==> config.mk <==
export PLATFORM = ihp-sg13g2
export DESIGN_NAME = multicycle_controller
export DESIGN_NICKNAME = d
export VERILOG_FILES = /design/src/rtl/multicycle_controller.sv
export SDC_FILE = /design/constraint.sdc
export NUM_CORES = 1
export LEC_CHECK = 0
export BUFFER_PORTS_ARGS = -buffer_cell sg13g2_buf_2
export CELL_PAD_IN_SITES_DETAIL_PLACEMENT = 1
export CELL_PAD_IN_SITES_GLOBAL_PLACEMENT = 1
export CORE_AREA = 17 17 80 83
export CTS_CLUSTER_SIZE = 4
export DETAILED_ROUTE_END_ITERATION = 10
export DIE_AREA = 0 0 97 100
export PLACE_DENSITY = 0.8
export SYNTH_ARGS = -nofsm -noshare
export SYNTH_HDL_FRONTEND = slang
export SYNTH_SLANG_ARGS = --single-unit
==> constraint.sdc <==
create_clock -name CLK -period 0.85 [get_ports CLK]
set_clock_uncertainty 0.1 [all_clocks]
set_input_delay 0.17 -clock CLK [delete_from_list [all_inputs] [get_ports CLK]]
set_output_delay 0.17 -clock CLK [all_outputs]
set_load 0.05 [all_outputs]
==> src/rtl/multicycle_controller.sv <==
// Control FSM for the multi-cycle RISC-V datapath (lw, sw, R-type, I-type ALU, beq, jal).
// Outputs are decoded combinationally from the state register; write strobes are forced low while RST is low.
module multicycle_controller #(
    parameter bit MEM_HANDSHAKE = 1'b1
) (
    input  logic       CLK,
    input  logic       RST,
    input  logic [6:0] Instr6_0,
    input  logic [2:0] Instr14_12,
    input  logic       Instr30,
    input  logic       Zero,
    input  logic       MemReady,
    output logic       PCWrite,
    output logic       AdrSrc,
    output logic       MemWrite,
    output logic       IRWrite,
    output logic [1:0] ResultSrc1_0,
    output logic [2:0] ALUControl2_0,
    output logic [1:0] ALUSrcA,
    output logic [1:0] ALUSrcB,
    output logic [1:0] ImmSrc1_0,
    output logic       RegWrite,
    output logic       IllegalInstr,
    output logic [3:0] State
);

    typedef enum logic [3:0] {
        S_FETCH    = 4'd0,
        S_DECODE   = 4'd1,
        S_MEMADR   = 4'd2,
        S_MEMREAD  = 4'd3,
        S_MEMWB    = 4'd4,
        S_MEMWRITE = 4'd5,
        S_EXECUTER = 4'd6,
        S_EXECUTEI = 4'd7,
        S_ALUWB    = 4'd8,
        S_BEQ      = 4'd9,
        S_JAL      = 4'd10
    } state_t;

    localparam logic [6:0] OP_LW   = 7'b0000011;
    localparam logic [6:0] OP_SW   = 7'b0100011;
    localparam logic [6:0] OP_R    = 7'b0110011;
    localparam logic [6:0] OP_I    = 7'b0010011;
    localparam logic [6:0] OP_BEQ  = 7'b1100011;
    localparam logic [6:0] OP_JAL  = 7'b1101111;

    localparam logic [2:0] ALU_ADD = 3'b000;
    localparam logic [2:0] ALU_SUB = 3'b001;
    localparam logic [2:0] ALU_AND = 3'b010;
    localparam logic [2:0] ALU_OR  = 3'b011;
    localparam logic [2:0] ALU_SLT = 3'b101;

    // ALU operation selected by funct3/funct7[5]; subtraction only for R-type encodings
    function automatic logic [2:0] alu_funct(input logic [2:0] f3, input logic op5, input logic f7b5);
        logic [2:0] ctl;
        case (f3)
            3'b000:  ctl = (op5 && f7b5) ? ALU_SUB : ALU_ADD;
            3'b010:  ctl = ALU_SLT;
            3'b110:  ctl = ALU_OR;
            3'b111:  ctl = ALU_AND;
            default: ctl = ALU_ADD;
        endcase
        return ctl;
    endfunction

    state_t     state_r;
    state_t     state_next_s;
    logic       ready_s;
    logic       pcwrite_s;
    logic       memwrite_s;
    logic       irwrite_s;
    logic       regwrite_s;
    logic       illegal_s;
    logic       adrsrc_s;
    logic [1:0] resultsrc_s;
    logic [2:0] aluctl_s;
    logic [1:0] alusrca_s;
    logic [1:0] alusrcb_s;
    logic [1:0] immsrc_s;

    assign ready_s = MEM_HANDSHAKE ? MemReady : 1'b1;

    // State register; asynchronous reset returns to FETCH and aborts the instruction in flight
    always_ff @(posedge CLK or negedge RST) begin
        if (!RST) begin
            state_r <= S_FETCH;
        end else begin
            state_r <= state_next_s;
        end
    end

    // Next-state sequencing
    always_comb begin
        state_next_s = state_r;
        case (state_r)
            S_FETCH: begin
                if (ready_s) state_next_s = S_DECODE;
                else         state_next_s = S_FETCH;
            end
            S_DECODE: begin
                case (Instr6_0)
                    OP_LW, OP_SW: state_next_s = S_MEMADR;
                    OP_R:         state_next_s = S_EXECUTER;
                    OP_I:         state_next_s = S_EXECUTEI;
                    OP_BEQ:       state_next_s = S_BEQ;
                    OP_JAL:       state_next_s = S_JAL;
                    default:      state_next_s = S_FETCH;
                endcase
            end
            S_MEMADR: begin
                if (Instr6_0 == OP_LW) state_next_s = S_MEMREAD;
                else                   state_next_s = S_MEMWRITE;
            end
            S_MEMREAD: begin
                if (ready_s) state_next_s = S_MEMWB;
                else         state_next_s = S_MEMREAD;
            end
            S_MEMWRITE: begin
                if (ready_s) state_next_s = S_FETCH;
                else         state_next_s = S_MEMWRITE;
            end
            S_EXECUTER, S_EXECUTEI: state_next_s = S_ALUWB;
            S_JAL:                  state_next_s = S_ALUWB;
            S_MEMWB, S_ALUWB, S_BEQ: state_next_s = S_FETCH;
            default:                state_next_s = S_FETCH;
        endcase
    end

    // Datapath selects and raw strobes for the current state
    always_comb begin
        pcwrite_s   = 1'b0;
        memwrite_s  = 1'b0;
        irwrite_s   = 1'b0;
        regwrite_s  = 1'b0;
        illegal_s   = 1'b0;
        adrsrc_s    = 1'b0;
        resultsrc_s = 2'b00;
        aluctl_s    = ALU_ADD;
        alusrca_s   = 2'b00;
        alusrcb_s   = 2'b00;
        case (state_r)
            S_FETCH: begin
                alusrcb_s   = 2'b10;
                resultsrc_s = 2'b10;
                irwrite_s   = ready_s;
                pcwrite_s   = ready_s;
            end
            S_DECODE: begin
                alusrca_s = 2'b01;
                alusrcb_s = 2'b01;
                case (Instr6_0)
                    OP_LW, OP_SW, OP_R, OP_I, OP_BEQ, OP_JAL: illegal_s = 1'b0;
                    default:                                  illegal_s = 1'b1;
                endcase
            end
            S_MEMADR: begin
                alusrca_s = 2'b10;
                alusrcb_s = 2'b01;
            end
            S_MEMREAD: begin
                adrsrc_s = 1'b1;
            end
            S_MEMWB: begin
                resultsrc_s = 2'b01;
                regwrite_s  = 1'b1;
            end
            S_MEMWRITE: begin
                adrsrc_s   = 1'b1;
                memwrite_s = 1'b1;
            end
            S_EXECUTER: begin
                alusrca_s = 2'b10;
                aluctl_s  = alu_funct(Instr14_12, Instr6_0[5], Instr30);
            end
            S_EXECUTEI: begin
                alusrca_s = 2'b10;
                alusrcb_s = 2'b01;
                aluctl_s  = alu_funct(Instr14_12, Instr6_0[5], Instr30);
            end
            S_ALUWB: begin
                regwrite_s = 1'b1;
            end
            S_JAL: begin
                alusrca_s = 2'b01;
                alusrcb_s = 2'b10;
                pcwrite_s = 1'b1;
            end
            S_BEQ: begin
                alusrca_s = 2'b10;
                aluctl_s  = ALU_SUB;
                pcwrite_s = Zero;
            end
            default: begin
                pcwrite_s = 1'b0;
            end
        endcase
    end

    // Immediate format follows the opcode regardless of state
    always_comb begin
        case (Instr6_0)
            OP_SW:   immsrc_s = 2'b01;
            OP_BEQ:  immsrc_s = 2'b10;
            OP_JAL:  immsrc_s = 2'b11;
            default: immsrc_s = 2'b00;
        endcase
    end

    assign PCWrite       = pcwrite_s  & RST;
    assign MemWrite      = memwrite_s & RST;
    assign IRWrite       = irwrite_s  & RST;
    assign RegWrite      = regwrite_s & RST;
    assign IllegalInstr  = illegal_s  & RST;
    assign AdrSrc        = adrsrc_s;
    assign ResultSrc1_0  = resultsrc_s;
    assign ALUControl2_0 = aluctl_s;
    assign ALUSrcA       = alusrca_s;
    assign ALUSrcB       = alusrcb_s;
    assign ImmSrc1_0     = immsrc_s;
    assign State         = state_r;

endmodule

==> metrics.cfg, run 1 <==
[place]
place_inst=168
pre_cts_ws_ps=-225
gp_congestion=0.533
port_buffers=35
dp_hpwl_mm=3.44

[critical_path]
worstPathRequired_ps=580
worst_setup_path_start_kind=flip-flop
critPathLaunch=State[2]$_DFF_PN0_
r2r-end=State[0]$_DFF_PN0_
crit_fanout=5
critPathArrivalTime_ps=1060
rr_startpoint=State[0]$_DFF_PN0_
r2r_setup_slack_ps=-390
cp-end-kind=output port
criticalPathCategory=reg -> out
reg2reg_depth=8

[synth]
yosysMostFrequentCell=nand2b_1
synthTopCellsByCount=nand2b_1 (10), nor2b_1 (8), nor3_1 (8)
yosys-top-cells-area=dfrbpq_1 (18%), nand2b_1 (8.3%), nor2b_1 (6.7%)
synthMuxAreaShare=0.0166
synth_comb_area_leader=simple AND/OR/NAND/NOR gates
ys_ff_latch=4
ys.warnings.count=1
postSynthNetCount=108
ys_seq_area_frac=0.180
synth_area_mm2=0.00109
synth_xor_area_frac=0.0266
yosysTopAreaCell=dfrbpq_1
synth_ff_type=dfrbpq_1
synth_cell_types=27
synth-compound-area-share=0.160
synthCells=93
syn_avg_cell_area_um2=11.7
synth_top_area_frac=0.180
synthSimpleGateAreaFrac=0.533

[worst_hold_path]
min-delay-start=Instr6_0[4]
hold_class=in -> reg
holdPathStages=4
holdPathEnd=State[2]$_DFF_PN0_

[power_and_ir_drop]
p_leak_nw=75.3
p_per_area_mw_per_mm2=383
ir_drop_mv=2.90

[die]
dieWidth_um=97
fp-row-count=16
io_pins=36
taps=0
start_util=0.289
core-area_mm2=0.00377
dieHeight_um=100
dieArea_mm2=0.00970

[drt]
drt_iter0_drc=137
wl_per_cell_um=36.8
first_pass_iters=4
totalWireLength_mm=7.40
drc_errors=0
wl_metal3_mm=2.57
num_vias=1302
viasPerCell=6.48
postRouteAntennaNets=0
metal4_wirelength_um=881
highest_layer=Metal4
wl_metal2_mm=3.95

[clock_network]
cts-root-buf=buf_2
numCtsBuffers=3
cts_tree=built
cts.sinks=4
htree_levels=1
clockBufferDepth=2
clk_pin_slew_ps=50
clk_latency_ps=160
cts_hold_buffers=0

[run_status]
outcome=finished, violations left
violations=negative setup slack

[cells_and_area]
stdcell_count=201
largest_reg_flops=4
area_delta_synth_final_pct=156
drive_above_1_share=0.512
nNetsFinal=218
antennaDiodeCount=0

[sta]
rsz0062_at_grt=yes
tightestPinTransition_ps=209
finalCriticalPeriod_ps=1330
min_period_over_period=1.56
max_freq_ghz=0.753
setup_viol=24
slew_violations=0
worst_slack_ps=-478
hold_viol=0
slew_headroom=0.916
drv_fanout=0
tns_ps=-7370

[global_routing]
first_global_vias=1173
overflow=0
track_usage=0.0877
grt_max_degree=9
antenna_found_initial=0
grt_pass1_wl_mm=8.84

[flow_run]
drv_cap=0

cell families after synthesis:
logic type             after synthesis
AND/OR/NAND/NOR                     58
XOR/XNOR                             2
buffers and inverters               10
multiplexers                         1
AO/OA/AOI/OAI                       18
flip-flops                           4
metal layers:
metal / up-vias / global-route usage
Metal4: 0 / 0.00639
Metal3: 102 / 0.104
Metal2: 650 / 0.267
Metal1: 550 / -
Metal5: - / 0
timing repair:
| item | 4_1_cts | 5_1_grt |
|---|---|---|
| setup buffers | 27 | 11 |
| endpoints found under the setup margin | 24 | 25 |
| resized for setup | 77 | 18 |
| pin swaps | 21 | 9 |
worst max-delay path: stages (launching register included):
cell and delay, ps:
dfrbpq_2 240, buf_1 110, nor2_1 130, nand3_1 170
nor3_2 130, buf_8 120
how the worst max path moves through the flow:
stage                                  end  slack, ps  cells past startpoint
after floorplan                    PCWrite       -790                      4
after global placement    ALUControl2_0[0]       -190                      5
after detailed placement  ALUControl2_0[2]       -220                      4
after CTS                 ALUControl2_0[1]       -300                      5
after global routing            ALUSrcB[0]       -510                      7
final                         IllegalInstr       -480                      5
final cells by class:
cell class	count	area (um2)
clock buffers	3	27.2
fillers	242	983
inverters	5	27.2
multi-input cells	79	943
flip-flops and latches	4	203
repair buffers	110	1590
power breakdown:
part | total [W] | switching (W) | internal, W
clock network | 0.000145 | 0.0000756 | 0.0000696
registers | 0.000280 | 0.0000120 | 0.000268
logic | 0.000645 | 0.000318 | 0.000327
total | 0.00107 | 0.000405 | 0.000665
layout by cell type (no fill, tap or decap), types with 5 or more instances in the layout:
| master | count |
|---|---|
| buf_16 | 6 |
| buf_1 | 45 |
| buf_2 | 30 |
| nor3_2 | 7 |
| nor2b_2 | 7 |
| nand2b_1 | 10 |
| inv_1 | 5 |
| o21ai_1 | 6 |
| buf_8 | 31 |
| nor4_2 | 6 |
stage by stage:
stage | utilization | instance area (um2) | hold slack, ps | power [W]
floorplan | - | 1250 | 167 | 0.000505
global placement | 0.480 | 1810 | 208 | 0.000639
detailed placement | 0.480 | 1810 | 215 | 0.000651
CTS | 0.675 | 2550 | 195 | 0.000934
global route | 0.739 | 2790 | 222 | 0.00110
finish | 0.739 | 2790 | 209 | 0.00107
Note: power is estimated with default switching activity, not from simulation.
==> run 2, diff against run 1 <==
--- a/config.mk
+++ b/config.mk
@@ -13,6 +13,7 @@
 export DETAILED_ROUTE_END_ITERATION = 10
 export DIE_AREA = 0 0 97 100
 export PLACE_DENSITY = 0.8
+export RECOVER_POWER = 25
 export SYNTH_ARGS = -nofsm -noshare
 export SYNTH_HDL_FRONTEND = slang
 export SYNTH_SLANG_ARGS = --single-unit
==> run 2 against run 1 <==
  * The flow still finishes with violations (negative setup slack)
  * Non-clock buffer count unchanged
  * Register-to-register slack about the same
  * Setup slack worse by 2.2 ps
  * Cell count unchanged
  * Sequential power about the same
==> metrics.cfg, run 2 (same netlist as run 1, synthesis figures left out) <==
[run_status]
outcome=finished, violations left  ; unchanged
violations=negative setup slack  ; unchanged

[power_and_ir_drop]
clkPwrFrac=0.135  ; was 0.136
p_switching_w=0.000402  ; was 0.000405 W
p_int_w=0.000664  ; was 0.000665 W
p_total_w=0.00107  ; about the same
p_per_area_mw_per_mm2=382  ; was 383 mW/mm2
switching_share=0.377  ; was 0.379
pwr-share-comb=0.603  ; about the same
seqPwrFrac=0.262  ; about the same
ir_drop_mv=2.86  ; was 2.90 mV
p_leak_nw=75.2  ; was 75.3 nW

[drt]
viasPerCell=6.45  ; was 6.48
num_vias=1297  ; was 1302
drt_iter0_drc=137  ; unchanged
totalWireLength_mm=7.37  ; was 7.40 mm
drc_errors=0  ; unchanged
postRouteAntennaNets=0  ; unchanged
wl_per_cell_um=36.7  ; was 36.8 um
first_pass_iters=4  ; unchanged

[die]
io_pins=36  ; unchanged
fp-row-count=16  ; unchanged
taps=0  ; unchanged
core-area_mm2=0.00377  ; unchanged
dieArea_mm2=0.00970  ; unchanged
dieWidth_um=97  ; unchanged
start_util=0.289  ; unchanged
dieHeight_um=100  ; unchanged

[clock_network]
numCtsBuffers=3  ; unchanged
htree_levels=1  ; unchanged
cts_hold_buffers=0  ; unchanged
cts-root-buf=buf_2  ; unchanged
cts.sinks=4  ; unchanged
cts_tree=built  ; unchanged
clk_latency_ps=160  ; about the same
clk_pin_slew_ps=50  ; about the same
clockBufferDepth=2  ; unchanged

[sta]
slew_violations=0  ; unchanged
tightestPinTransition_ps=212  ; was 209 ps
finalCriticalPeriod_ps=1330  ; about the same
worst_slack_ps=-480  ; was -478 ps
drv_fanout=0  ; unchanged
hold_viol=0  ; unchanged
slew_headroom=0.916  ; about the same
rsz0062_at_grt=yes  ; unchanged
holdWs_ps=209  ; about the same
setup_viol=23  ; was 24
tns_ps=-7340  ; was -7370 ps
min_period_over_period=1.56  ; about the same
max_freq_ghz=0.752  ; was 0.753 GHz

[place]
post_dp_cell_area_mm2=0.00181  ; unchanged
dp_hpwl_mm=3.44  ; unchanged
port_buffers=35  ; unchanged
gp_congestion=0.533  ; unchanged
place_inst=168  ; unchanged

[global_routing]
antenna_found_initial=0  ; unchanged
track_usage=0.0877  ; unchanged
overflow=0  ; unchanged
first_global_vias=1173  ; unchanged
grt_max_degree=9  ; unchanged
grt_pass1_wl_mm=8.84  ; unchanged

[critical_path]
cp_num_cells=5  ; unchanged
critPathArrivalTime_ps=1060  ; about the same
cpMaxStageDelayCell=dfrbpq_2  ; unchanged
worstPathRequired_ps=580  ; about the same
r2r_setup_slack_ps=-390  ; about the same
critPathTopFamily=simple AND/OR/NAND/NOR gates  ; unchanged
reg2reg_depth=8  ; unchanged
crit_fanout=5  ; unchanged
max_stage_delay_ps=230  ; was 240 ps
criticalPathCategory=reg -> out  ; unchanged
crit_chain=buf_1, nor2_1, nand3_1, nor3_2, buf_8  ; unchanged
path_buf_inv=2  ; unchanged
cp-end-kind=output port  ; unchanged
worst_setup_path_start_kind=flip-flop  ; unchanged

[cells_and_area]
nFillCells=242  ; unchanged
stdcell_count=201  ; unchanged
antennaDiodeCount=0  ; unchanged
final_cell_mix=buf_1 (46), buf_8 (31), buf_2 (29)  ; was buf_1 (45), buf_8 (31), buf_2 (30)
nNetsFinal=218  ; unchanged
design_area_mm2=0.00279  ; about the same
area_delta_synth_final_pct=156  ; about the same
drive_above_1_share=0.507  ; was 0.512
layout_commonest_cell=buf_1  ; unchanged
largest_reg_flops=4  ; unchanged

[worst_hold_path]
holdPathStages=4  ; unchanged
hold_class=in -> reg  ; unchanged

[flow_run]
drv_cap=0  ; unchanged

run 2: tightest hold or removal path: cells and delay by family:
kind                   cells  cell delay (ps)
buffers and inverters      2              150
AOI/OAI and AO/OA          1               60
and+or+nand+nor            1               50
run 2: cell type report:
| cell class | instances | area, um2 | area share |
|---|---|---|---|
| clock buffer | 3 | 27.2 | 0.00976 |
| inverter | 5 | 27.2 | 0.00976 |
| multi-input combinational | 79 | 943 | 0.338 |
| sequential | 4 | 203 | 0.0729 |
| timing repair buffer | 110 | 1590 | 0.569 |
run 2: repair_timing:
action,4_1_cts,5_1_grt
endpoints found under the setup margin,24,25
setup buffers,27,11
pin swaps,21,9
gates resized for setup,77,18
run 2: metal layers:
| metal | GRT usage | vias up | wire, um |
|---|---|---|---|
| Metal2 | 0.267 | 639 | 3900 |
| Metal5 | 0 | - | 0 |
| Metal1 | - | 551 | - |
| Metal3 | 0.104 | 107 | 2550 |
| Metal4 | 0.00639 | 0 | 917 |
run 2: power groups by stage:
stage               logic [W]  clock network [W]  registers [W]
floorplan            0.000214                  0       0.000292
finish               0.000643           0.000143       0.000280
detailed placement   0.000371                  0       0.000280
global route         0.000669           0.000151       0.000281
CTS                  0.000537           0.000119       0.000279
global placement     0.000361                  0       0.000279
run 2: path summary, 6_finish.rpt:
kind	start	endpoint
min in group asynchronous	RST	State[1]$_DFF_PN0_
min	Instr6_0[4]	State[2]$_DFF_PN0_
max in group asynchronous	RST	State[0]$_DFF_PN0_
max	State[2]$_DFF_PN0_	IllegalInstr
min reg2reg	State[2]$_DFF_PN0_	State[3]$_DFF_PN0_
max reg2reg	State[0]$_DFF_PN0_	State[0]$_DFF_PN0_
run 2: stage by stage:
stage	utilization	worst slack [ps]
3_5_place_dp	0.480	-225
2_1_floorplan	-	-785
3_3_place_gp	0.480	-191
5_1_grt	0.739	-505
4_1_cts	0.675	-301
6_report	0.739	-480
==> run 3, diff against run 2 <==
--- a/config.mk
+++ b/config.mk
@@ -5,14 +5,16 @@
 export SDC_FILE = /design/constraint.sdc
 export NUM_CORES = 1
 export LEC_CHECK = 0
+export ABC_AREA = 1
 export BUFFER_PORTS_ARGS = -buffer_cell sg13g2_buf_2
+export CAP_MARGIN = 20
 export CELL_PAD_IN_SITES_DETAIL_PLACEMENT = 1
 export CELL_PAD_IN_SITES_GLOBAL_PLACEMENT = 1
 export CORE_AREA = 17 17 80 83
 export CTS_CLUSTER_SIZE = 4
 export DETAILED_ROUTE_END_ITERATION = 10
 export DIE_AREA = 0 0 97 100
-export PLACE_DENSITY = 0.8
+export PLACE_DENSITY = 0.76
 export RECOVER_POWER = 25
 export SYNTH_ARGS = -nofsm -noshare
 export SYNTH_HDL_FRONTEND = slang
==> run 3 against run 2 <==
  * The flow still finishes with violations (negative setup slack)
  * Synthesized cell count increased by 2.2%
  * Power shrank 22%
  * Count of clock-buffer cells in the layout did not move
  * Hold slack better by 63 ps
  * Combinational power shrank 31%
  * Critical path depth rose by 2
  * Non-clock buffer count decreased by 18
  * Largest power group unchanged
==> metrics.cfg, run 3 <==
[global_routing]
antenna_found_initial=0  ; unchanged
grt_max_degree=7  ; was 9
overflow=0  ; unchanged
first_global_vias=999  ; was 1173
track_usage=0.0660  ; was 0.0877
grt_pass1_wl_mm=6.79  ; was 8.84 mm

[drt]
metal4_wirelength_um=354  ; was 917 um
viasPerCell=5.28  ; was 6.45
wl_metal2_mm=2.89  ; was 3.90 mm
drc_errors=0  ; unchanged
first_pass_iters=4  ; unchanged
totalWireLength_mm=5.02  ; was 7.37 mm
wl_per_cell_um=26.4  ; was 36.7 um
drt_iter0_drc=83  ; was 137
highest_layer=Metal4  ; unchanged
num_vias=1003  ; was 1297
postRouteAntennaNets=0  ; unchanged
wl_metal3_mm=1.77  ; was 2.55 mm

[place]
place_inst=174  ; was 168
port_buffers=35  ; unchanged
gp_congestion=0.532  ; was 0.533
dp_hpwl_mm=3.08  ; was 3.44 mm

[die]
fp-row-count=16  ; unchanged
start_util=0.241  ; was 0.289
dieWidth_um=97  ; unchanged
dieHeight_um=100  ; unchanged
taps=0  ; unchanged
io_pins=36  ; unchanged
dieArea_mm2=0.00970  ; unchanged
core-area_mm2=0.00377  ; unchanged

[synth]
ys.warnings.count=1  ; unchanged
synthTopCellsByCount=nand2_1 (24), inv_1 (17), nand3_1 (14), nor2_1 (14), nor2b_1 (6)  ; was nand2b_1 (10), nor2b_1 (8), nor3_1 (8)
postSynthNetCount=110  ; was 108
syn_avg_cell_area_um2=9.57  ; was 11.7 um2
ys_seq_area_frac=0.216  ; was 0.180
ys_ff_latch=4  ; unchanged
synth_cell_types=15  ; was 27
yosysMostFrequentCell=nand2_1  ; was nand2b_1
yosys-top-cells-area=dfrbpq_1 (22%), nand2_1 (19%), nand3_1 (14%)  ; was dfrbpq_1 (18%), nand2b_1 (8.3%), nor2b_1 (6.7%)
synth_area_um2=909  ; was 0.00109 mm2
yosysTopAreaCell=dfrbpq_1  ; unchanged
synthCells=95  ; was 93
synth_ff_type=dfrbpq_1  ; unchanged
synth_top_area_frac=0.216  ; was 0.180

[power_and_ir_drop]
p_leak_nw=97.8  ; was 75.2 nW
p_per_area_mw_per_mm2=364  ; was 382 mW/mm2
ir_drop_mv=1.33  ; was 2.86 mV

[worst_hold_path]
hold_class=in -> async  ; was in -> reg

[sta]
slew_headroom=0.927  ; was 0.916
rsz0062_at_grt=yes  ; unchanged
tightestPinTransition_ps=183  ; was 212 ps
min_period_over_period=1.41  ; was 1.56
slew_violations=0  ; unchanged
max_freq_ghz=0.834  ; was 0.752 GHz
worst_slack_ps=-348  ; was -480 ps
tns_ps=-5380  ; was -7340 ps
drv_fanout=0  ; unchanged
hold_viol=0  ; unchanged
finalCriticalPeriod_ps=1200  ; was 1330 ps
setup_viol=21  ; was 23

[critical_path]
worstPathRequired_ps=580  ; about the same
criticalPathCategory=reg -> out  ; unchanged
r2r-end=State[2]$_DFF_PN0_  ; was State[0]$_DFF_PN0_
cp-end-kind=output port  ; unchanged
rr_startpoint=State[2]$_DFF_PN0_  ; was State[0]$_DFF_PN0_
crit_fanout=4  ; was 5
worst_setup_path_start_kind=flip-flop  ; unchanged
critPathArrivalTime_ps=930  ; was 1060 ps
r2r_setup_slack_ps=-270  ; was -390 ps
reg2reg_depth=6  ; was 8
critPathLaunch=State[3]$_DFF_PN0_  ; was State[2]$_DFF_PN0_

[cells_and_area]
fin_util=0.606  ; was 0.739
area_delta_synth_final_pct=151  ; was 156%
final_cell_mix=buf_1 (46), buf_8 (22), buf_2 (21)  ; was buf_1 (46), buf_8 (31), buf_2 (29)
largest_reg_flops=4  ; unchanged
nFillCells=280  ; was 242
layout_commonest_cell=buf_1  ; unchanged
antennaDiodeCount=0  ; unchanged
nNetsFinal=207  ; was 218
stdcell_count=190  ; was 201
drive_above_1_share=0.521  ; was 0.507

[clock_network]
clk_latency_ps=140  ; was 160 ps
htree_levels=1  ; unchanged
cts_tree=built  ; unchanged
cts-root-buf=buf_2  ; unchanged
clk_pin_slew_ps=30  ; was 50 ps
cts.sinks=4  ; unchanged
clockBufferDepth=2  ; unchanged
cts_hold_buffers=0  ; unchanged
numCtsBuffers=3  ; unchanged

[flow_run]
drv_cap=0  ; unchanged

[run_status]
violations=negative setup slack  ; unchanged
outcome=finished, violations left  ; unchanged

-- run 3: worst max-delay path, cell delays in order, from the launching register on --
cell	delay, ps
dfrbpq_2	190
buf_2	80
nor2_2	80
nand2_2	80
nor2_2	80
o21ai_1	80
nand2_1	80
buf_8	100
-- run 3: cell type report --
| cell class | count | area, um2 | area share |
|---|---|---|---|
| Multi-Input combinational cell | 74 | 742 | 0.325 |
| Clock buffer | 3 | 27.2 | 0.0119 |
| Timing Repair Buffer | 92 | 1200 | 0.523 |
| Inverter | 17 | 118 | 0.0516 |
| Sequential cell | 4 | 203 | 0.0889 |
-- run 3: where the power goes --
part           switching [W]  internal, W
combinational       0.000224     0.000221
clock              0.0000465    0.0000687
sequential        0.00000507     0.000267
total               0.000276     0.000557
-- run 3: how the worst max path moves through the flow --
stage | end | cells after the start
finish | ALUControl2_0[0] | 7
floorplan | PCWrite | 5
global placement | IllegalInstr | 9
global route | ALUControl2_0[0] | 7
CTS | ALUControl2_0[2] | 7
detailed placement | IllegalInstr | 9
-- run 3: logic make-up (layout without fill, tap and decap cells) --
| kind of cell | count (synthesis) | after routing | share of synthesized area |
|---|---|---|---|
| compound gates | 7 | 7 | 0.0699 |
| buf+inv | 17 | 112 | 0.102 |
| flops | 4 | 4 | 0.216 |
| simple gates | 67 | 67 | 0.613 |
-- run 3: repair_timing --
action	CTS	global route
cloned	0	0
setup buffers	10	9
resized for setup	58	16
setup endpoints to repair	21	24
pin swaps	15	11
-- run 3: stage by stage --
stage / power (W) / area [um2] / hold slack [ps] / setup slack (ps)
6_report: 0.000833 / 2290 / 272 / -348
5_1_grt: 0.000874 / 2290 / 298 / -439
4_1_cts: 0.000796 / 2140 / 245 / -309
3_5_place_dp: 0.000565 / 1660 / 390 / -192
3_3_place_gp: 0.000556 / 1660 / 388 / -161
2_1_floorplan: 0.000439 / 1020 / 167 / -263
-- run 3: layer usage --
metal | vias up | track usage
Metal2 | 479 | 0.201
Metal1 | 489 | -
Metal4 | 0 | 0
Metal5 | - | 0
Metal3 | 35 | 0.0813
